<file path="src/rtl/mp_pkg.sv">
`default_nettype none
// ============================================================================
// Module   : mp_pkg
// Purpose  : Shared widths and loader state encoding for the multi-precision
//            adder datapath and its wrappers.
// Revision : 1.0 - initial release
// ============================================================================
package mp_pkg;

  localparam int c_OPERAND_WIDTH = 512;
  localparam int c_WORD_WIDTH    = 32;

  typedef enum logic [1:0] {
    S_LOAD_A    = 2'd0,
    S_LOAD_B    = 2'd1,
    S_START     = 2'd2,
    S_WAIT_DONE = 2'd3
  } mpLoadState_e;

endpackage : mp_pkg
`default_nettype wire

</file>
<file path="src/rtl/mp_word_shifter.sv">
`default_nettype none
// ============================================================================
// Module   : mp_word_shifter
// Purpose  : Shift-in register; each load pushes a word into the MSBs and
//            shifts the contents right by one word.
// Revision : 1.0 - initial release
// ============================================================================
module mp_word_shifter
  import mp_pkg::*;
#(
  parameter int WIDTH      = c_OPERAND_WIDTH,
  parameter int WORD_WIDTH = c_WORD_WIDTH
) (
  input  logic                  iClk,
  input  logic                  iRstn,
  input  logic                  iLoad,
  input  logic [WORD_WIDTH-1:0] iWord,
  output logic [WIDTH-1:0]      oData
);

  logic [WIDTH-1:0] r_data;
  logic [WIDTH-1:0] w_next;

  generate
    if (WIDTH > WORD_WIDTH) begin : g_multi
      assign w_next = {iWord, r_data[WIDTH-1:WORD_WIDTH]};
    end else begin : g_single
      assign w_next = iWord;
    end
  endgenerate

  always_ff @(posedge iClk or negedge iRstn) begin
    if (!iRstn) begin
      r_data <= '0;
    end else if (iLoad) begin
      r_data <= w_next;
    end
  end

  assign oData = r_data;

endmodule : mp_word_shifter
`default_nettype wire

</file>
<file path="src/rtl/mp_operand_loader.sv">
`default_nettype none
// ============================================================================
// Module   : mp_operand_loader
// Purpose  : Assembles operands A and B from a word stream, then starts the
//            multi-precision adder and waits for its completion.
// Revision : 1.0 - initial release
// ============================================================================
module mp_operand_loader
  import mp_pkg::*;
#(
  parameter int OPERAND_WIDTH = c_OPERAND_WIDTH,
  parameter int WORD_WIDTH    = c_WORD_WIDTH,
  parameter int N_WORDS       = OPERAND_WIDTH / WORD_WIDTH
) (
  input  logic                     iClk,
  input  logic                     iRstn,
  input  logic [WORD_WIDTH-1:0]    iWord,
  input  logic                     iWordValid,
  output logic                     oWordReady,
  input  logic                     iOpSub,
  output logic [OPERAND_WIDTH-1:0] oOpA,
  output logic [OPERAND_WIDTH-1:0] oOpB,
  output logic                     oAddSub,
  output logic                     oStart,
  input  logic                     iDone,
  output logic                     oBusy
);

  localparam int                 c_CNT_W     = $clog2(N_WORDS) + 1;
  localparam logic [c_CNT_W-1:0] c_LAST_WORD = c_CNT_W'(N_WORDS - 1);

  mpLoadState_e       r_state;
  logic [c_CNT_W-1:0] r_wordCnt;
  logic               r_addSub;
  logic               r_start;
  logic               r_busy;
  logic               r_wordReady;

  logic w_accept;
  logic w_lastWord;
  logic w_loadA;
  logic w_loadB;

  assign w_accept   = iWordValid & r_wordReady;
  assign w_lastWord = (r_wordCnt == c_LAST_WORD);
  assign w_loadA    = w_accept && (r_state == S_LOAD_A);
  assign w_loadB    = w_accept && (r_state == S_LOAD_B);

  mp_word_shifter #(
    .WIDTH      (OPERAND_WIDTH),
    .WORD_WIDTH (WORD_WIDTH)
  ) u_shiftA (
    .iClk  (iClk),
    .iRstn (iRstn),
    .iLoad (w_loadA),
    .iWord (iWord),
    .oData (oOpA)
  );

  mp_word_shifter #(
    .WIDTH      (OPERAND_WIDTH),
    .WORD_WIDTH (WORD_WIDTH)
  ) u_shiftB (
    .iClk  (iClk),
    .iRstn (iRstn),
    .iLoad (w_loadB),
    .iWord (iWord),
    .oData (oOpB)
  );

  always_ff @(posedge iClk or negedge iRstn) begin
    if (!iRstn) begin
      r_state     <= S_LOAD_A;
      r_wordCnt   <= '0;
      r_addSub    <= 1'b0;
      r_start     <= 1'b0;
      r_busy      <= 1'b0;
      r_wordReady <= 1'b1;
    end else begin
      r_start <= 1'b0;
      case (r_state)
        S_LOAD_A: begin
          if (w_accept) begin
            // The operation select travels with the first A word only.
            if (r_wordCnt == '0) begin
              r_addSub <= iOpSub;
            end
            if (w_lastWord) begin
              r_state   <= S_LOAD_B;
              r_wordCnt <= '0;
            end else begin
              r_wordCnt <= r_wordCnt + 1'b1;
            end
          end
        end
        S_LOAD_B: begin
          if (w_accept) begin
            if (w_lastWord) begin
              r_state     <= S_START;
              r_wordCnt   <= '0;
              r_start     <= 1'b1;
              r_busy      <= 1'b1;
              r_wordReady <= 1'b0;
            end else begin
              r_wordCnt <= r_wordCnt + 1'b1;
            end
          end
        end
        S_START: begin
          r_state   <= S_WAIT_DONE;
          r_wordCnt <= '0;
        end
        S_WAIT_DONE: begin
          if (iDone) begin
            r_state     <= S_LOAD_A;
            r_wordCnt   <= '0;
            r_busy      <= 1'b0;
            r_wordReady <= 1'b1;
          end
        end
        default: begin
          r_state     <= S_LOAD_A;
          r_wordCnt   <= '0;
          r_busy      <= 1'b0;
          r_wordReady <= 1'b1;
        end
      endcase
    end
  end

  assign oWordReady = r_wordReady;
  assign oAddSub    = r_addSub;
  assign oStart     = r_start;
  assign oBusy      = r_busy;

endmodule : mp_operand_loader
`default_nettype wire

</file>
<file path="config.mk">
export PLATFORM = asap7
export DESIGN_NAME = mp_operand_loader
export DESIGN_NICKNAME = d
export VERILOG_FILES = /design/src/rtl/mp_pkg.sv /design/src/rtl/mp_word_shifter.sv /design/src/rtl/mp_operand_loader.sv
export SDC_FILE = /design/constraint.sdc
export NUM_CORES = 1
export LEC_CHECK = 0
export BUFFER_PORTS_ARGS = -buffer_cell BUFx4_ASAP7_75t_R
export CAP_MARGIN = 0
export CORE_MARGIN = 3
export CORE_UTILIZATION = 55
export CORNER = BC
export DETAILED_ROUTE_END_ITERATION = 10
export HOLD_SLACK_MARGIN = 10.0
export PLACE_DENSITY_LB_ADDON = 0.3
export SETUP_SLACK_MARGIN = 10.0
export SKIP_CTS_REPAIR_TIMING = 1
export SLEW_MARGIN = 20
export SYNTH_ARGS = -nofsm -noshare
export SYNTH_HDL_FRONTEND = slang
export SYNTH_SLANG_ARGS = --single-unit
</file>
<file path="constraint.sdc">
# times in ps, capacitances in fF
create_clock -name iClk -period 380 [get_ports iClk]
set_clock_uncertainty 15 [all_clocks]
set_input_delay 76 -clock iClk [delete_from_list [all_inputs] [get_ports iClk]]
set_output_delay 76 -clock iClk [all_outputs]
set_load 2 [all_outputs]
</file>
## Yosys cells after proc, flatten, opt, wreduce, memory -nomap -nowiden

Index checks and enable logic that the tools add are counted.

- Shifts and indexed selects: 0
- Bitwise logic cells: 1
- Multipliers: 0
- $lt $le $gt $ge: 0
- Mux-type cells: 21
- Add/sub/neg operators: 1
- Reductions and logical operators: 10
- Divide/modulo/power cells: 0
- Eq/ne operators: 10

Operators by type and width:

| cell | number |
|---|---|
| $mux W5 | 3 |
| $pmux W5 S3 | 1 |
| $mux W2 | 5 |
| $ne A2 B2 Y1 const B | 5 |
| $mux W1 | 9 |
| $pmux W2 S4 | 1 |
| $add A5 B1 Y5 const B | 1 |
| $eq A5 B4 Y1 const B | 1 |
| $logic_not A5 Y1 | 1 |
| $reduce_and A5 Y1 | 1 |
| $eq A2 B2 Y1 const B | 2 |
| $pmux W1 S2 | 2 |
| $reduce_and A4 Y1 | 1 |
| $reduce_and A3 Y1 | 1 |
| $eq A2 B1 Y1 const B | 1 |
| $logic_and A1 B1 Y1 | 2 |
| $logic_not A2 Y1 | 1 |
| $ne A2 B1 Y1 const B | 1 |
| $reduce_and A2 Y1 | 1 |
| $reduce_bool A2 Y1 | 1 |
| $reduce_or A2 Y1 | 1 |
| $and A1 B1 Y1 | 1 |

- Logic and storage cells: 51
- Bits in read-only memories: 0
- Register bits: 1035
- Latch bits: 0
- Memories kept: 0
- Bits in writable memories: 0

## Longest topological paths before layout

Gate-level depths: netlist (run 1).

- Depth after elaboration: 4
- Mapped depth: 8
- Mapped depth without buffers: 4

## Hierarchy

Synthesis (run 1) repeated with hierarchy kept, for this count alone.

- Cell total of the unflattened synthesis: 4392
- Area total of the unflattened synthesis: 661.203 um2

By module, submodules not included:

| module | area each (um2) | cells each | times used | sequential area each (um2) |
|---|---|---|---|---|
| mp_word_shifter | 326.198 | 2163 | 2 | 194.089 |
| mp_operand_loader | 8.806 | 66 | 1 | 4.170 |

## Worst setup path before layout (run 1)

OpenSTA, ideal clock, no wires.

- Kind: input-to-reg
- Start point: input iWordValid
- End point: register u_shiftB.r_data[400], in the netlist u_shiftB.oData[400]
- Arrival time: 186.5 ps
- Buffers on the path: 4
- Slack: 163.9 ps
- Cell stages on the path: 6
- Library setup time: 14.7 ps
- Cell sequence: AND4x1 -> BUFx2 -> BUFx6f -> BUFx4f -> BUFx4f -> OA21x2

- Word-level cells in the longest chain between the ends: 2

RTL lines:

| what | RTL line | RTL |
|---|---|---|
| start, declared | mp_operand_loader.sv:18 | `input logic iWordValid,` |
| $and A1 B1 Y1 | mp_operand_loader.sv:44 | `assign w_accept = iWordValid & r_wordReady;` |
| $logic_and A1 B1 Y1 | mp_operand_loader.sv:47 | `assign w_loadB = w_accept && (r_state == S_LOAD_B);` |
| end signal, assigned | mp_word_shifter.sv:36 | `r_data <= w_next;` |
| end, declared | mp_word_shifter.sv:21 | `logic [WIDTH-1:0] r_data;` |

Every way passes these cells.
A chain may end at the register's enable or synchronous reset.

## Worst setup path in the final report (run 1)

- Start point: register r_wordReady, in the netlist oWordReady
- End point: register u_shiftA.r_data[365], in the netlist u_shiftA.oData[365]

- Word-level cells in the longest chain between the ends: 2

RTL lines:

| what | RTL line | RTL |
|---|---|---|
| start, declared | mp_operand_loader.sv:37 | `logic r_wordReady;` |
| start signal, assigned | mp_operand_loader.sv:78 | `r_wordReady <= 1'b1;` |
| start signal, assigned | mp_operand_loader.sv:103 | `r_wordReady <= 1'b0;` |
| start signal, assigned | mp_operand_loader.sv:118 | `r_wordReady <= 1'b1;` |
| $and A1 B1 Y1 | mp_operand_loader.sv:44 |  |
| $logic_and A1 B1 Y1 | mp_operand_loader.sv:46 | `assign w_loadA = w_accept && (r_state == S_LOAD_A);` |
| end signal, assigned | mp_word_shifter.sv:36 |  |
| end, declared | mp_word_shifter.sv:21 |  |

Every way passes these cells.

==> impl_metrics.ini, run 1 <==
[run_status]
status = finished, final reports clean

[sta]
hold_viol = 0
fin_tns_setup_ps = 0
tightest_slew_ps = 230
rsz0062_at_grt = false
period_minus_slack_ps = 312
final_max_slew_viol_count = 0
finalCritPeriodShare_pct = 82.0
fmaxAchievable_mhz = 3210
setup_viol = 0
fin_ws_ps = 68.4
slew_headroom_pct = 28.1

[worst_setup_path]
worstPathMaxFanout = 162
worstPathArrival_ps = 360
start_kind = flop
timing.rr.end = u_shiftA.oData[365]
r2r_setup_slack_ps = 68
criticalPathCategory = reg2reg
crit_required_ps = 429
endpoint_kind = flop
reg2reg_depth = 4
worst_r2r_startpoint = oWordReady

[floorplan]
dieHeight_um = 40.6
dieWidth_um = 40.6
die-area_um2 = 1650
rows = 127
io_pins = 1065
core_area_um2 = 1190
start_util_pct = 55.5

[cells_and_area]
diodes = 0
n_fill_cell = 5775
syn_to_final_growth_pct = 26.6
fin_cells = 6795
layout-drive-gt1-share_pct = 35.8
fin_nets = 6472

[logic_synthesis]
postSynthAreaPerCell_um2 = 0.150
synth_warnings = 1
syn_inst = 4391
seq_area_frac_synth_pct = 59.6
synth-seq-cells = 1035
netlist_area_um2 = 658
yosysTopAreaCell = DFFASRHQNx1
ys_types = 24
yosys-top-cells-area = DFFASRHQNx1, OA21x2, NAND2x1
yosysTopAreaCellShare_pct = 59.6

[power_and_ir_drop]
powerDensity_nw_per_um2 = 24100
peakVddDrop_mv = 7.61
power_leakage_nw = 502

[cts]
clkSlewWorstSetupHoldPaths_ps = 28
clockBufferDepth = 3
htree_levels = 2
cts-root-buf = BUFx8
clkLatencyLatePin_ps = 87
cts_tree = built
clkSinkCount = 1035
cts_buffers = 51

[routing]
wl_m2_um = 5280
vias = 46647
drt_iter0_markers = 1434
drcViolationCount = 0
wl_per_cell_um = 2.89
dr_wl_m3_um = 9260
drt-vias-per-instance = 6.86
dr.pass1.iters = 4
totalWireLength_um = 19600
dr_wl_m4_um = 4020
drtAntennaViolNets = 0

[global_routing]
grt_pass1_vias = 39044
overflow = 0
grt_max_degree = 163
grt_pass1_wl_um = 27000
track_usage_pct = 13.7

[place]
place.gp.congestion = 0.670
dp_hpwl_um = 16200
portBuffers = 1064
pre_cts_ws_ps = 90.0
place_inst = 6661

[hold_path]
hold_start = iWord[24]
worstHoldPathCells = 4
min_to = u_shiftA.oData[504]
hp-class = in2reg

[run]
max-cap-violations = 0
[per-layer routing]
metal	global-route usage, %	vias to the layer above
M1	-	16064
M2	25.8	25725
M3	27.4	4078
M4	10.6	748
M5	3.87	28
M6	0.0702	4
M7	0	-
[where the power goes]
part	internal [mW]	leakage, nW	switching [mW]
combinational	4.69	350	4.62
sequential	6.60	130	1.20
clock	1.56	21.5	1.44
total	12.8	502	7.25
[per-stage QoR]
step | hold slack (ps) | power, mW | utilization (%) | cell area, µm²
after CTS | -29.9 | 20.1 | 70.1 | 831
after floorplan | 31.8 | 13.3 | - | 703
after global routing | 10.0 | 20.7 | 70.3 | 833
after detailed placement | 32.5 | 17.2 | 68.2 | 808
after global placement | 32.0 | 17.1 | 68.2 | 808
final | 13.5 | 20.1 | 70.3 | 833
[worst max-delay path, stage by stage (launching register included)]
cell,delay (ps)
DFFASRHQNx1,58
INVx3,15
AND4x2,48
BUFx24,36
OA21x2,36
[sequential cells by signal, indices dropped and copies added, names as in the netlist]
signal	cells
r_wordCnt	5
oWordReady	1
u_shiftA.oData	512
oBusy	1
u_shiftB.oData	512
oStart	1
oAddSub	1
r_state	2
[layout by cell type (no fill, tap or decap), drive strengths merged]
cell type | netlist | routed
BUF | 230 | 1265
INV | 1035 | 1052
DFFASRHQN | 1035 | 1035
TIEHI | 1 | 1035
NAND2 | 967 | 967
OA21 | 965 | 965
AO21 | 68 | 68
AND2 | 66 | 66
NOR2 | 4 | 4
AND4 | 4 | 4
AND3 | 3 | 3
OR4 | 3 | 3
OR3 | 2 | 2
OR2 | 2 | 2
AO22 | 2 | 2
AND5 | 2 | 2
XNOR2 | 1 | 1
AOI211 | 1 | 1
[cells by family after synthesis]
kind of cell,after synthesis,synth area share (%)
flip-flops,1035,59.6
other,1,0.00665
buffers and inverters,1265,10.4
AND/OR/NAND/NOR,1053,14.0
XOR/XNOR,1,0.0244
AO/OA/AOI/OAI,1036,15.9
[cell usage after synthesis (all sizes together)]
master	count
DFFASRHQN	1035
AO21	68
AND2	66
NOR2	4
INV	1035
AND5	2
AOI211	1
TIEHI	1
AND4	4
AO22	2
NAND2	967
OR2	2
BUF	230
XNOR2	1
OR3	2
OA21	965
AND3	3
OR4	3
[worst max path at each step]
stage                    start  cells after the start                   to  slack (ps)
finish              oWordReady                      4  u_shiftA.oData[365]          68
global route        oWordReady                      4  u_shiftA.oData[368]          68
CTS                 oWordReady                      2           oWordReady         101
detailed placement  iWordValid                      6              oAddSub          90
global placement    iWordValid                      6              oAddSub          90
floorplan           iWordValid                      6  u_shiftB.oData[400]         164
[layout make-up]
type | count | area [µm²] | share of cell area, %
Tie cell | 1035 | 45.3 | 5.43
Tap cell | 318 | 9.27 | 1.11
Timing Repair Buffer | 1187 | 122 | 14.6
Inverter | 1035 | 45.3 | 5.44
Sequential cell | 1035 | 392 | 47.1
Clock buffer | 78 | 20.7 | 2.49
Clock inverter | 17 | 1.46 | 0.175
Multi-Input combinational cell | 2090 | 197 | 23.7
Power figures use the tool's default switching activity.
==> inputs of run 2 (changes only) <==
--- a/config.mk
+++ b/config.mk
@@ -5,6 +5,7 @@
 export SDC_FILE = /design/constraint.sdc
 export NUM_CORES = 1
 export LEC_CHECK = 0
+export ABC_AREA = 1
 export BUFFER_PORTS_ARGS = -buffer_cell BUFx4_ASAP7_75t_R
 export CAP_MARGIN = 0
 export CORE_MARGIN = 3
==> constraint.sdc (replaced) <==
# times in ps, capacitances in fF
create_clock -name iClk -period 295 [get_ports iClk]
set_clock_uncertainty 15 [all_clocks]
set_input_delay 59 -clock iClk [delete_from_list [all_inputs] [get_ports iClk]]
set_output_delay 59 -clock iClk [all_outputs]
set_load 2 [all_outputs]
==> impl_metrics.ini, run 2 <==
[run_status]
status = finished with violations
violations = negative setup slack

[sta]
setup_viol = 3
hold_viol = 0
final_max_slew_viol_count = 0
tightest_slew_ps = 231
hold_ws_ps = 15.4
finalCritPeriodShare_pct = 101
rsz0062_at_grt = false
slew_headroom_pct = 28.0
period_minus_slack_ps = 298
fmaxAchievable_mhz = 3350
fin_ws_ps = -3.43

[global_routing]
overflow = 0
grt_pass1_vias = 39748
grt_max_degree = 127
track_usage_pct = 14.2
grt_pass1_wl_um = 27400

[floorplan]
start_util_pct = 55.7
io_pins = 1065
rows = 125
dieHeight_um = 40.1
core_area_um2 = 1150
dieWidth_um = 40.1
die-area_um2 = 1610

[cells_and_area]
syn_to_final_growth_pct = 29.8
layout-drive-gt1-share_pct = 21.3
fin_nets = 6598
final_core_util_pct = 72.2
layout_commonest_cell = BUFx4
diodes = 0
layout_common_cells = BUFx4, INVx1, DFFASRHQNx1, TIEHIx1, AO21x1

[place]
dp_hpwl_um = 16300
place.gp.congestion = 0.659
portBuffers = 1064

[routing]
vias = 46827
dr_wl_m4_um = 4350
dr.pass1.iters = 4
totalWireLength_um = 19900
drt_iter0_markers = 1787
wl_m2_um = 5200
drt-vias-per-instance = 6.77
drcViolationCount = 0
wl_per_cell_um = 2.88
dr_wl_m3_um = 9190
drtAntennaViolNets = 0

[power_and_ir_drop]
powerDensity_nw_per_um2 = 31400
finalPower_mw = 26.0
power_leakage_nw = 377
peakVddDrop_mv = 9.77

[cts]
clkSlewWorstSetupHoldPaths_ps = 15
clkSinkCount = 1035
clkLatencyLatePin_ps = 82
clockBufferDepth = 3
cts_buffers = 51
cts_tree = built
cts-root-buf = BUFx8
htree_levels = 2

[logic_synthesis]
synth-seq-cells = 1035
synth.most_common_cell = INVx1
syn_inst = 4402
netlist_area_um2 = 640
postSynthAreaPerCell_um2 = 0.145
synth_warnings = 1
ys.flop_type = DFFASRHQNx1
yosysTopAreaCellShare_pct = 61.3
ys_types = 22
async_flop_share_pct = 100
yosysTopAreaCell = DFFASRHQNx1
synth_common_cells = INVx1, DFFASRHQNx1, AO21x1, NOR2x1, BUFx2
seq_area_frac_synth_pct = 61.3
yosys-top-cells-area = DFFASRHQNx1, AO21x1, NOR2x1

[hold_path]
worstHoldPathCells = 5
min_to = u_shiftB.oData[510]
hold_start = iWord[30]
hp-class = in2reg

[worst_setup_path]
crit_chain = AND2x2, AND2x6, BUFx24, NOR2x1, AO21x1, BUFx2
timing.rr.end = u_shiftA.oData[504]
start_kind = flop
reg2reg_depth = 6
worst_r2r_startpoint = r_state[1]
crit_slowest_cell = DFFASRHQNx1
worstPathArrival_ps = 349
crit_required_ps = 345
worstPathMaxFanout = 126
criticalPathCategory = reg2reg
slowest_delay_ps = 67
endpoint_kind = flop
r2r_setup_slack_ps = -3

[run]
max-cap-violations = 0
## run 2: power breakdown
group | leakage, nW | internal, mW | switching (mW) | total [mW]
Sequential | 109 | 7.63 | 1.68 | 9.31
Clock | 20.9 | 1.95 | 1.84 | 3.79
Combinational | 246 | 6.17 | 6.77 | 12.9
## run 2: final cells by class
cell class / instances / area [µm²]
fillers: 5560 / 319
repair buffers: 1304 / 132
well taps: 313 / 9.13
clock inverters: 16 / 1.97
flip-flops and latches: 1035 / 392
clock buffers: 77 / 20.3
multi-input cells: 2094 / 184
inverters: 1040 / 45.5
tie cells: 1035 / 45.3
## run 2: logic make-up after synthesis
| kind of cell | after synthesis | synth area share, % |
|---|---|---|
| simple gates | 1052 | 14.4 |
| compound gates | 1042 | 14.3 |
| flops | 1035 | 61.3 |
| other cells | 1 | 0.00683 |
| buf+inv | 1272 | 9.94 |
## run 2: critical path, delay by kind of cell (launching register included)
kind | cells | cell delay [ps]
DFF | 1 | 67
buffers and inverters | 2 | 38
and+or+nand+nor | 3 | 73
AOI/OAI and AO/OA | 1 | 16
## run 2: worst max-delay path by stage
| stage | startpoint | endpoint | slack, ps | cells past startpoint |
|---|---|---|---|---|
| 6_report | r_state[1] | u_shiftA.oData[504] | -3 | 6 |
| 5_1_grt | r_state[1] | u_shiftA.oData[481] | 12 | 6 |
| 3_5_place_dp | iWordValid | u_shiftA.oData[121] | 38 | 8 |
| 2_1_floorplan | iWordValid | u_shiftB.oData[473] | 71 | 8 |
| 4_1_cts | r_state[1] | u_shiftB.oData[134] | 37 | 7 |
| 3_3_place_gp | iWordValid | u_shiftB.oData[329] | 39 | 8 |
## run 2: layer usage
layer	vias to the layer above	share of wire, %	GRT usage (%)
M1	16337	-	-
M2	25344	26	26.9
M3	4340	46	27.5
M4	760	22	11.6
M5	38	5.6	4.03
M6	8	0.33	0.201
M7	-	0	0
## run 2: through the flow
step	cells	area (µm²)	setup WS [ps]	TNS, ps
floorplan	5436	685	70.6	0
global placement	6705	800	39.4	0
detailed placement	6705	800	37.6	0
CTS	6798	822	36.9	0
global route	6914	831	12.0	0
finish	6914	831	-3.43	-4.91
==> inputs of run 3 (changes only) <==
--- a/config.mk
+++ b/config.mk
@@ -13,7 +13,7 @@
 export CORNER = BC
 export DETAILED_ROUTE_END_ITERATION = 10
 export HOLD_SLACK_MARGIN = 10.0
-export PLACE_DENSITY_LB_ADDON = 0.3
+export PLACE_DENSITY = 0.87
 export SETUP_SLACK_MARGIN = 10.0
 export SKIP_CTS_REPAIR_TIMING = 1
 export SLEW_MARGIN = 20
==> impl_metrics.ini, run 3 (synthesis gave the netlist of run 2 again) <==
[global_routing]
track_usage_pct = 14.2
grt_pass1_wl_um = 27500
grt_pass1_vias = 40718
grt_max_degree = 110
overflow = 0

[worst_setup_path]
worstPathMaxFanout = 36
criticalPathCategory = reg2reg
worstPathArrival_ps = 328
start_kind = flop
crit_required_ps = 345
endpoint_kind = flop

[floorplan]
core_area_um2 = 1150
dieWidth_um = 40.1
die-area_um2 = 1610
io_pins = 1065
rows = 125
start_util_pct = 55.7
dieHeight_um = 40.1

[cells_and_area]
fin_nets = 6611
fin_cells = 6927
layout_commonest_cell = BUFx4
syn_to_final_growth_pct = 29.8
layout-drive-gt1-share_pct = 21.4
layout_common_cells = BUFx4, INVx1, DFFASRHQNx1, TIEHIx1, AO21x1
diodes = 0
final_core_util_pct = 72.3
fin_area_um2 = 831

[sta]
period_minus_slack_ps = 278
hold_ws_ps = 15.4
rsz0062_at_grt = false
final_max_slew_viol_count = 0
slew_headroom_pct = 24.5
fin_ws_ps = 17.0
setup_viol = 0
tightest_slew_ps = 242
fmaxAchievable_mhz = 3600
fin_tns_setup_ps = 0
finalCritPeriodShare_pct = 94.2
hold_viol = 0

[routing]
drtAntennaViolNets = 0
wl_per_cell_um = 2.95
wl_m2_um = 5160
dr_wl_m3_um = 9680
totalWireLength_um = 20400
dr_wl_m4_um = 4470
drcViolationCount = 0
drt-vias-per-instance = 6.95
dr.pass1.iters = 5
vias = 48120
drt_iter0_markers = 1706

[power_and_ir_drop]
powerDensity_nw_per_um2 = 31500
peakVddDrop_mv = 11.0
power_leakage_nw = 377
finalPower_mw = 26.1

[place]
dp_hpwl_um = 16300
place_inst = 6712
pre_cts_ws_ps = 28.9
dpl_cell_area_um2 = 800
portBuffers = 1064
place.gp.congestion = 0.667

[cts]
cts_buffers = 51
clkSinkCount = 1035
cts_tree = built
clkSlewWorstSetupHoldPaths_ps = 17
clockBufferDepth = 3
clkLatencyLatePin_ps = 83
htree_levels = 2
cts-root-buf = BUFx8

[hold_path]
hp-class = in2reg

[run_status]
status = finished, final reports clean

[run]
max-cap-violations = 0
==> run 3: cell count changes in the layout (fill, tap and decap cells not counted), moves of 2 or more <==
cell / previous run / this run
BUFx3: 68 / 75
BUFx2: 120 / 127
INVx4: 2 / 6
INVx5: 0 / 3
INVx3: 12 / 10
BUFx8: 19 / 13
==> run 3: layer usage <==
layer,vias up,track usage [%]
M7,-,0
M6,6,0.0948
M5,18,3.88
M4,848,10.8
M3,5035,27.9
M2,25850,27.4
M1,16363,-
==> run 3: layout make-up <==
type                    instances  area [µm²]
flip-flops and latches       1035         392
well taps                     313        9.13
fillers                      4810         319
inverters                    1040        45.5
clock buffers                  72        19.4
tie cells                    1035        45.3
repair buffers               1317         133
clock inverters                21        2.51
multi-input cells            2094         184
==> run 3: final timing paths <==
check	from	endpoint	cells after the start	slack (ps)
max	r_state[1]	u_shiftA.oData[489]	7	17
max reg2reg	r_state[1]	u_shiftA.oData[489]	7	17
min reg2reg	oBusy	oBusy	1	25
max in group asynchronous	iRstn	u_shiftB.oData[279]	5	144
min in group asynchronous	iRstn	oWordReady	4	16
min	iWord[25]	u_shiftB.oData[505]	5	15
==> run 3: critical path, stage by stage, from the launching register on <==
cell and delay (ps):
DFFASRHQNx1 66, AND2x2 28, AND2x6 22, BUFx6f 28, BUFx6f 35, NOR2x1 12
AO21x1 13, BUFx2 13
==> run 3: report_power, final <==
group | switching, mW | internal (mW)
registers | 1.73 | 7.63
logic | 6.84 | 6.17
clock network | 1.87 | 1.90
total | 10.4 | 15.7
